==> config.mk <==
export PLATFORM = asap7
export DESIGN_NAME = video_stream_gen
export DESIGN_NICKNAME = d
export VERILOG_FILES = /design/src/rtl/video_pkg.sv /design/src/rtl/raster_counter.sv /design/src/rtl/video_stream_gen.sv
export SDC_FILE = /design/constraint.sdc
export NUM_CORES = 1
export LEC_CHECK = 0
export ABC_AREA = 1
export BUFFER_PORTS_ARGS = -buffer_cell BUFx2_ASAP7_75t_R
export CAP_MARGIN = 20
export CORE_MARGIN = 1
export CORE_UTILIZATION = 54
export CORNER = TC
export CTS_BUF_LIST = BUFx2_ASAP7_75t_R
export DETAILED_ROUTE_END_ITERATION = 16
export PLACE_DENSITY = 0.79
export SLEW_MARGIN = 0
export SYNTH_ARGS = -nofsm -noshare
export SYNTH_HDL_FRONTEND = slang
export SYNTH_SLANG_ARGS = --single-unit
==> constraint.sdc <==
# times in ps, capacitances in fF
create_clock -name clk -period 290 [get_ports clk]
set_input_delay 58 -clock clk [delete_from_list [all_inputs] [get_ports clk]]
set_output_delay 58 -clock clk [all_outputs]
set_load 1 [all_outputs]
==> src/rtl/video_pkg.sv <==
// Shared definitions for the raster video source.
// Contents: pattern select codes, default raster timing, and width helpers
// used to size the h/v counters and the x/y position outputs.
package video_pkg;

  localparam logic [1:0] PAT_RAMP  = 2'd0;
  localparam logic [1:0] PAT_XGRAD = 2'd1;
  localparam logic [1:0] PAT_CHECK = 2'd2;
  localparam logic [1:0] PAT_CONST = 2'd3;

  localparam int DEF_H_ACTIVE = 10;
  localparam int DEF_H_FP     = 2;
  localparam int DEF_H_SYNC   = 3;
  localparam int DEF_H_BP     = 1;
  localparam int DEF_V_ACTIVE = 5;
  localparam int DEF_V_FP     = 1;
  localparam int DEF_V_SYNC   = 1;
  localparam int DEF_V_BP     = 1;

  // Bits needed to hold values 0..n-1, never less than 1.
  function automatic int cnt_w(input int n);
    return (n > 1) ? $clog2(n) : 1;
  endfunction

  function automatic int total4(input int a, input int fp, input int s, input int bp);
    return a + fp + s + bp;
  endfunction

endpackage

==> src/rtl/raster_counter.sv <==
// Horizontal/vertical raster position counters.
// Ports:
//   i_clk, i_rst_n  pixel clock, async active-low reset
//   i_en            advance enable; low holds both counters
//   o_h_cnt         0..H_TOTAL-1
//   o_v_cnt         0..V_TOTAL-1, steps when o_h_cnt wraps
//   o_h_wrap        counter is on the last clock of a line
//   o_frame_wrap    counter is on the last clock of a frame
module raster_counter
  import video_pkg::*;
#(
  parameter int H_TOTAL = 16,
  parameter int V_TOTAL = 8,
  parameter int HW      = cnt_w(H_TOTAL + 1),
  parameter int VW      = cnt_w(V_TOTAL + 1)
) (
  input  logic          i_clk,
  input  logic          i_rst_n,
  input  logic          i_en,
  output logic [HW-1:0] o_h_cnt,
  output logic [VW-1:0] o_v_cnt,
  output logic          o_h_wrap,
  output logic          o_frame_wrap
);

  localparam logic [HW-1:0] H_LAST = HW'(H_TOTAL - 1);
  localparam logic [VW-1:0] V_LAST = VW'(V_TOTAL - 1);

  logic [HW-1:0] r_h;
  logic [VW-1:0] r_v;

  assign o_h_cnt      = r_h;
  assign o_v_cnt      = r_v;
  assign o_h_wrap     = (r_h == H_LAST);
  assign o_frame_wrap = o_h_wrap && (r_v == V_LAST);

  always_ff @(posedge i_clk or negedge i_rst_n) begin
    if (!i_rst_n) begin
      r_h <= '0;
      r_v <= '0;
    end else if (i_en) begin
      if (o_h_wrap) begin
        r_h <= '0;
        r_v <= o_frame_wrap ? '0 : r_v + VW'(1);
      end else begin
        r_h <= r_h + HW'(1);
      end
    end
  end

endmodule

==> src/rtl/video_stream_gen.sv <==
// Raster test-pattern source: hsync/vsync/de timing plus an 8-bit pixel.
// Ports:
//   clk, rst             pixel clock, async active-low reset
//   en                   run enable; low freezes the raster
//   pattern_sel          0 ramp, 1 x-gradient, 2 checker, 3 constant
//   const_val            pixel value for the constant pattern
//   pixel_out, de        pixel and data enable (pixel is 0 in blanking)
//   hsync, vsync         sync pulses at SYNC_POL level
//   x_pos, y_pos         column/row of the pixel on pixel_out
//   frame_start          pulse with pixel (0,0)
//   line_end             pulse with the last active pixel of each line
// Every output is a register fed from counter state, one clock behind it.
module video_stream_gen
  import video_pkg::*;
#(
  parameter int H_ACTIVE = DEF_H_ACTIVE,
  parameter int H_FP     = DEF_H_FP,
  parameter int H_SYNC   = DEF_H_SYNC,
  parameter int H_BP     = DEF_H_BP,
  parameter int V_ACTIVE = DEF_V_ACTIVE,
  parameter int V_FP     = DEF_V_FP,
  parameter int V_SYNC   = DEF_V_SYNC,
  parameter int V_BP     = DEF_V_BP,
  parameter bit SYNC_POL = 1'b1,
  parameter int XW       = cnt_w(H_ACTIVE),
  parameter int YW       = cnt_w(V_ACTIVE)
) (
  input  logic          clk,
  input  logic          rst,
  input  logic          en,
  input  logic [1:0]    pattern_sel,
  input  logic [7:0]    const_val,
  output logic [7:0]    pixel_out,
  output logic          de,
  output logic          hsync,
  output logic          vsync,
  output logic [XW-1:0] x_pos,
  output logic [YW-1:0] y_pos,
  output logic          frame_start,
  output logic          line_end
);

  localparam int H_TOTAL = total4(H_ACTIVE, H_FP, H_SYNC, H_BP);
  localparam int V_TOTAL = total4(V_ACTIVE, V_FP, V_SYNC, V_BP);
  localparam int HW      = cnt_w(H_TOTAL + 1);
  localparam int VW      = cnt_w(V_TOTAL + 1);

  localparam logic [HW-1:0] H_ACT    = HW'(H_ACTIVE);
  localparam logic [HW-1:0] H_LASTA  = HW'(H_ACTIVE - 1);
  localparam logic [HW-1:0] HS_START = HW'(H_ACTIVE + H_FP);
  localparam logic [HW-1:0] HS_END   = HW'(H_ACTIVE + H_FP + H_SYNC - 1);
  localparam logic [VW-1:0] V_ACT    = VW'(V_ACTIVE);
  localparam logic [VW-1:0] VS_START = VW'(V_ACTIVE + V_FP);
  localparam logic [VW-1:0] VS_END   = VW'(V_ACTIVE + V_FP + V_SYNC - 1);
  localparam bit            VLINE0   = (V_ACTIVE + V_FP == 0) && (V_SYNC > 0);

  logic [HW-1:0] w_h;
  logic [VW-1:0] w_v, w_v_next;
  logic          w_h_wrap, w_frame_wrap;

  raster_counter #(.H_TOTAL(H_TOTAL), .V_TOTAL(V_TOTAL), .HW(HW), .VW(VW)) u_cnt (
    .i_clk        (clk),
    .i_rst_n      (rst),
    .i_en         (en),
    .o_h_cnt      (w_h),
    .o_v_cnt      (w_v),
    .o_h_wrap     (w_h_wrap),
    .o_frame_wrap (w_frame_wrap)
  );

  // r_origin: counters sit at (0,0). r_vline: current line is a vsync line.
  // Both are updated only at wrap points, so vsync edges land on h_cnt=0.
  logic       r_origin, r_vline;
  logic [1:0] r_pat;
  logic [7:0] r_const;

  logic       w_latch, w_act, w_hs, w_vnext_sync;
  logic [1:0] w_pat;
  logic [7:0] w_cval, w_x8, w_y8, w_pix;

  assign w_v_next     = w_frame_wrap ? '0 : w_v + VW'(1);
  assign w_vnext_sync = (w_v_next >= VS_START) && (w_v_next <= VS_END);
  assign w_act        = (w_h < H_ACT) && (w_v < V_ACT);
  assign w_hs         = (w_h >= HS_START) && (w_h <= HS_END);

  // Pixel (0,0) already uses the freshly latched selection.
  assign w_latch = en && r_origin;
  assign w_pat   = w_latch ? pattern_sel : r_pat;
  assign w_cval  = w_latch ? const_val : r_const;

  assign w_x8 = 8'(w_h);
  assign w_y8 = 8'(w_v);

  always_comb begin
    w_pix = 8'h00;
    case (w_pat)
      PAT_RAMP:  w_pix = w_x8 + w_y8 * 8'(H_ACTIVE);
      PAT_XGRAD: w_pix = w_x8;
      PAT_CHECK: w_pix = (w_x8[3] ^ w_y8[3]) ? 8'hFF : 8'h00;
      PAT_CONST: w_pix = w_cval;
      default:   w_pix = 8'h00;
    endcase
  end

  logic [7:0]    r_pix;
  logic          r_de, r_hs, r_vs, r_fs, r_le;
  logic [XW-1:0] r_x;
  logic [YW-1:0] r_y;

  always_ff @(posedge clk or negedge rst) begin
    if (!rst) begin
      r_origin <= 1'b1;
      r_vline  <= VLINE0;
      r_pat    <= PAT_RAMP;
      r_const  <= 8'h00;
      r_pix    <= 8'h00;
      r_de     <= 1'b0;
      r_fs     <= 1'b0;
      r_le     <= 1'b0;
      r_hs     <= ~SYNC_POL;
      r_vs     <= ~SYNC_POL;
      r_x      <= '0;
      r_y      <= '0;
    end else if (en) begin
      r_origin <= w_frame_wrap;
      if (w_h_wrap) r_vline <= w_vnext_sync;
      if (w_latch) begin
        r_pat   <= pattern_sel;
        r_const <= const_val;
      end
      r_de  <= w_act;
      r_fs  <= w_act && r_origin;
      r_le  <= w_act && (w_h == H_LASTA);
      r_pix <= w_act ? w_pix : 8'h00;
      r_hs  <= w_hs ? SYNC_POL : ~SYNC_POL;
      r_vs  <= r_vline ? SYNC_POL : ~SYNC_POL;
      if (w_act) begin
        r_x <= XW'(w_h);
        r_y <= YW'(w_v);
      end
    end else begin
      // Paused: syncs and position hold, data qualifiers drop.
      r_de  <= 1'b0;
      r_fs  <= 1'b0;
      r_le  <= 1'b0;
      r_pix <= 8'h00;
    end
  end

  assign pixel_out   = r_pix;
  assign de          = r_de;
  assign hsync       = r_hs;
  assign vsync       = r_vs;
  assign x_pos       = r_x;
  assign y_pos       = r_y;
  assign frame_start = r_fs;
  assign line_end    = r_le;

endmodule

==> summary.txt, run 1 <==
Clock network
  • Hold_buf cts: 0
  • PostCTS Resize Cnt: 0
  • CTS HTree Levels: 2
  • CTS tree: built
  • Post-CTS setup buffers: 0
  • TritonCTS Buffers: 5
  • Insertion delay of the later-clocked pin in the worst-skew pair: approximately 55 ps
  • # clock sinks: between 40 and 50
  • Clock Path Buffers: 2
  • Root buf cell: BUFx2
  • Clock-pin slew on the worst setup and hold paths: approximately 37 ps

Die
  • Ports: 33
  • DIE AREA: ~100 um^2
  • Starting Density: 55.6%
  • Core area: 62.6 um^2
  • Row cnt: 29
  • Die Ht: 10.0 um
  • Die width: 10.0 um

STA
  • Final hold violation count: 0
  • RSZ-0062 raised after global routing: no
  • Final setup viols: 0
  • Fmax: 3580 MHz
  • Max_slew headroom: about two thirds
  • Worst slew pin tran: 103 ps
  • Final worst slack: 10.4 ps
  • Worst clock skew: approximately 6.6 ps
  • Hold WS: 9.31 ps
  • Clock period minus worst slack: 280 ps
  • Final worst-path cycle share: a little over nine tenths
  • TNS Setup: 0 ps
  • Fin. max-slew vios: 0

Critical path
  • Cell Chain, Critical Path: BUFx3 > NOR2x2 > BUFx3 > NAND2x1 > NAND2x1 > NOR2x1 > NAND2x1 > NAND3x1 > AOI21x1
  • Origin of the critical flop-to-flop path: u_cnt.o_v_cnt[0]
  • CP Launch Type: register
  • CP Buf/Inv Count: 2
  • Crit end category: register
  • CP Class: register to register
  • Crit path max-delay family: simple AND/OR/NAND/NOR gates
  • Signal arrival time at the worst endpoint: about 320 ps
  • Most frequent CP cell: NAND2x1
  • CP max FO: 5
  • Crit-path max cell delay: around 73 ps
  • Critical path data required time: 327 ps
  • Worst path slowest cell: DFFASRHQNx1
  • Crit. Startpoint: u_cnt.o_v_cnt[0]

Detailed routing
  • 1st-iter DRT viols: 80
  • Average wire per standard cell: 1.46 um
  • M2 wire length: approximately 210 um
  • Mean number of vias per cell: 5.88
  • M4 wirelength from detailed routing: between 50 and 60 um
  • Total routed wirelength: between 500 and 600 um
  • Routed vias: ~2,300
  • First-pass DRT Iterations: 3
  • Antenna Nets Post-Route: 0
  • M3 Routed Length: just under 300 um
  • Drt drc: 0

Synth
  • Ranking of synthesized cells by area: DFFASRHQNx1 (45%), INVx1 (6.8%), AO21x1 (6.3%)
  • Post-synth cell types: 32
  • Seq/Total Area, Yosys: 44.7%
  • Synth top area share: approximately 45%
  • Syn_area_per_cell: approximately 0.14 um^2
  • Register bit total from synthesis: slightly above 40
  • Top_reg_cell synth: DFFASRHQNx1
  • Post-synthesis async set-or-reset flop share: 100%
  • Synthesized area: roughly 35 um^2
  • Yosys warning count: 1
  • Yosys top cell by area: DFFASRHQNx1
  • Post-Synthesis Cells: approximately 250

Layout
  • Share of cells above drive strength 1: a little under a third
  • Layout net count: 351
  • Post-layout util: 66.2%
  • Area Overhead vs Synth: 19.1%
  • Ant diodes: 0

Power and ir drop
  • Switching power: ~0.29 mW
  • Tot Pwr: ~0.72 mW
  • Pint: between 0.4 and 0.5 mW
  • Switching share of total power: 39.8%
  • Power per standard cell area: 17,500 nW/um^2
  • Leakage power: approximately 30 nW
  • Worst IR Drop VDD: approximately 3.6 mV
  • Sequential power share: approximately a third
  • Combinational Power Share: between 50% and 60%
  • Clock power frac: between 10% and 20%

Global route
  • First-pass GRT wire length: around 970 um
  • Total GRT Usage: 7.61%
  • Vias in the first global route: between 2,000 and 2,500
  • Grt ovf: 0
  • Largest net degree at the start of global routing: 23

Hold path
  • Hold crit path type: primary input to async pin

Placed design
  • I/O Buffers: 32
  • Detail Placement HPWL: roughly 470 um
  • Dpl ws: roughly 13 ps
  • GP Congestion: approximately 0.53

Outcome
  • Outcome: completed

Job
  • Max cap viols: 0
## placed cells by master (no fill, tap or decap), types with 3 or more instances in the layout
cell type,instances
XNOR2x2,5
AND4x1,3
OA21x2,15
AO21x1,25
XOR2x2,9
TIEHIx1,41
OA22x2,3
BUFx3,13
BUFx2,38
DFFASRHQNx1,41
AOI21x1,11
INVx2,3
INVx3,4
NOR2x1,13
AND3x1,11
OAI21x1,10
AND2x2,5
NAND2x1,15
INVx1,53
## synth_stat cells (3+ instances only)
library cell,instances
AND2x2,5
AO21x1,25
BUFx3,3
BUFx6f,3
AND3x1,11
AND4x1,3
XNOR2x2,5
OAI21x1,10
INVx3,3
NAND2x1,15
DFFASRHQNx1,41
NOR2x1,13
INVx1,54
AOI21x1,11
OA21x2,15
BUFx2,3
XOR2x2,9
OA22x2,3
## final timing paths
path / slack [ps] / to / cells past startpoint
setup reg to reg: 10 / pixel_out[6] / 9
hold reg to reg: 66 / r_const[0] / 2
hold / removal: 9 / x_pos[1] / 1
setup / recovery: 10 / pixel_out[6] / 9
min in group clk: 20 / r_const[0] / 2
max in group asynchronous: 207 / r_const[1] / 2
## state kept, by name (all words and copies together) (netlist names), 2 cells and up
signal and cells:
y_pos 3, x_pos 4, r_const 8, u_cnt.o_v_cnt 4
u_cnt.o_h_cnt 5, pixel_out 8, r_pat 2
## metrics by stage
stage                     instance area [um^2]  instances
final                                     41.4        395
after global routing                      41.4        395
after CTS                                 41.4        395
after detailed placement                  40.8        387
after global placement                    40.8        387
after floorplan                           36.5        293
## metal layers
metal,GRT usage (%),part of all wire (%)
M5,3.06,4.2
M6,0,0
M4,2.33,9.7
M3,15.3,50
M2,16.6,36
M7,0,0
## logic make-up (layout without fill, tap and decap cells)
group	count (synthesis)	count (layout)	share of synthesized area (%)
flops	41	41	44.7
compound gates	66	66	19.7
buf+inv	71	115	11.4
other cells	1	41	0.126
xor+xnor	14	14	6.46
fa+ha+maj	4	4	1.93
simple gates	56	56	15.6
## area by class of cell
type / instances / area [um^2]
Clock buffer: 6 / 0.437
Fill cell: 352 / 21.2
Sequential cell: 41 / 15.5
Timing Repair Buffer: 47 / 3.76
Multi-Input combinational cell: 140 / 15.2
Clock inverter: 2 / 0.131
Tie cell: 41 / 1.79
Inverter: 60 / 2.83
Tap cell: 58 / 1.69
## power by group through the flow
stage               Combinational (mW)  Clock, mW  Sequential, mW
floorplan                        0.328          0           0.244
global placement                 0.402          0           0.248
detailed placement               0.406          0           0.250
CTS                              0.407     0.0778           0.244
global route                     0.427     0.0826           0.246
finish                           0.405     0.0768           0.243
Power figures use the tool's default switching activity.
==> inputs of run 2 (changes only) <==
- CORE_UTILIZATION: 54 -> 55
- PLACE_DENSITY: 0.79 -> 0.78
- SETUP_SLACK_MARGIN: unset -> 20.0
- clock period: 290 -> 280 ps (I/O delays scaled with it)
==> summary.txt, run 2 (same netlist as run 1, synthesis figures left out) <==
Die
  • DIE AREA: approximately 99 um^2
  • Ports: 33
  • Row cnt: 29
  • Core area: between 60 and 70 um^2
  • Starting Density: between 50% and 60%
  • Die Ht: ~10 um
  • Die width: between 9 and 10 um

STA
  • Final worst-path cycle share: between 90% and 100%
  • Fin. max-slew vios: 0
  • RSZ-0062 raised after global routing: yes
  • Fmax: about 3700 MHz
  • Final worst slack: 7.92 ps
  • Worst slew pin tran: 104 ps
  • Hold WS: between 8 and 9 ps
  • TNS Setup: 0 ps
  • Clock period minus worst slack: approximately 270 ps
  • Max_slew headroom: between 60% and 70%
  • Final setup viols: 0
  • Final hold violation count: 0
  • Worst clock skew: a little over 5 ps

Critical path
  • Crit end category: register
  • CP Class: register to register
  • Signal arrival time at the worst endpoint: slightly above 300 ps
  • CP max FO: 7
  • CP Launch Type: register
  • Critical path data required time: ~320 ps

Layout
  • Share of cells above drive strength 1: 37.8%
  • Post-layout util: 71.5%
  • Layout net count: around 370
  • Fillers: ~340
  • Commonest non-fill, non-tap cells in the layout: INVx1 (51), DFFASRHQNx1 (41), TIEHIx1 (41)
  • Area Overhead vs Synth: 27.0%
  • Final Cell Area: between 40 and 50 um^2
  • Layout Cells excl Fill: 418
  • Ant diodes: 0
  • Commonest non-fill, non-tap cell in the layout: INVx1

Global route
  • Grt ovf: 0
  • Total GRT Usage: 8.17%
  • First-pass GRT wire length: around 1.0 mm
  • Largest net degree at the start of global routing: 24
  • Vias in the first global route: approximately 2,300

Clock network
  • Clock-pin slew on the worst setup and hold paths: 38 ps
  • Clock Path Buffers: 2
  • TritonCTS Buffers: 5
  • Insertion delay of the later-clocked pin in the worst-skew pair: approximately 54 ps
  • Root buf cell: BUFx2
  • CTS HTree Levels: 2
  • CTS tree: built
  • # clock sinks: between 40 and 50

Detailed routing
  • Routed vias: between 2,000 and 2,500
  • Average wire per standard cell: approximately 1.5 um
  • First-pass DRT Iterations: 3
  • Mean number of vias per cell: 5.91
  • Total routed wirelength: ~640 um
  • Drt drc: 0
  • 1st-iter DRT viols: 35
  • Antenna Nets Post-Route: 0

Outcome
  • Outcome: completed

Hold path
  • Hold crit path type: primary input to async pin

Placed design
  • Placed cell count: ~400
  • DP Area: just over 40 um^2
  • Detail Placement HPWL: ~490 um
  • I/O Buffers: 32
  • GP Congestion: between 0.5 and 0.6
  • Dpl ws: between 2 and 2.5 ps

Job
  • Max cap viols: 0

Power and ir drop
  • Power per standard cell area: about 18,000 nW/um^2
  • Worst IR Drop VDD: between 4 and 5 mV
  • Tot Pwr: about 0.80 mW
  • Leakage power: 35.5 nW
run 2: worst max-delay path, stage by stage, from the launching register on:
cell	delay (ps)
DFFASRHQNx1	71
BUFx6f	28
XOR2x2	43
NOR2x1	15
OAI21x1	18
OAI21x1	21
XOR2x2	38
NAND2x1	9
AOI21x1	12
run 2: what timing repair did:
item	4_1_cts	5_1_grt
hold buffers	0	0
endpoints found under the setup margin	15	9
gates resized for setup	3	14
pin swaps	3	6
setup buffers	5	15
endpoints found under the hold margin	0	0
run 2: per-layer routing:
metal | routed length (um) | track usage [%] | share of wire, % | up-vias
M6 | 0 | 0 | 0 | 0
M5 | 20 | 2.59 | 3.1 | 0
M2 | 220 | 18.6 | 34 | 1347
M1 | - | - | - | 950
M7 | 0 | 0 | 0 | -
M4 | 68 | 2.19 | 11 | 22
M3 | 327 | 16.5 | 51 | 150
run 2: where the power goes:
part	internal (mW)	switching (mW)
logic	0.239	0.234
clock network	0.0236	0.0557
registers	0.225	0.0273
run 2: cell type report:
type                       count  area, um^2  share of cell area (%)
tap                           58        1.69                    3.83
clock buffer                   6       0.437                   0.991
inverter                      60        2.92                    6.61
clock inverter                 2       0.117                   0.264
tie                           41        1.79                    4.06
timing repair buffer          70        6.12                    13.9
multi-input combinational    140        15.5                    35.2
sequential                    41        15.5                    35.2
run 2: final timing paths:
| path | startpoint | endpoint | slack (ps) | depth (start not counted) |
|---|---|---|---|---|
| hold reg to reg | r_const[0] | r_const[0] | 65 | 2 |
| setup / recovery | u_cnt.o_v_cnt[1] | pixel_out[5] | 8 | 8 |
| min in group clk | const_val[0] | r_const[0] | 21 | 2 |
| hold / removal | rst | x_pos[3] | 8 | 1 |
| setup reg to reg | u_cnt.o_v_cnt[1] | pixel_out[5] | 8 | 8 |
| max in group asynchronous | rst | r_const[3] | 199 | 2 |
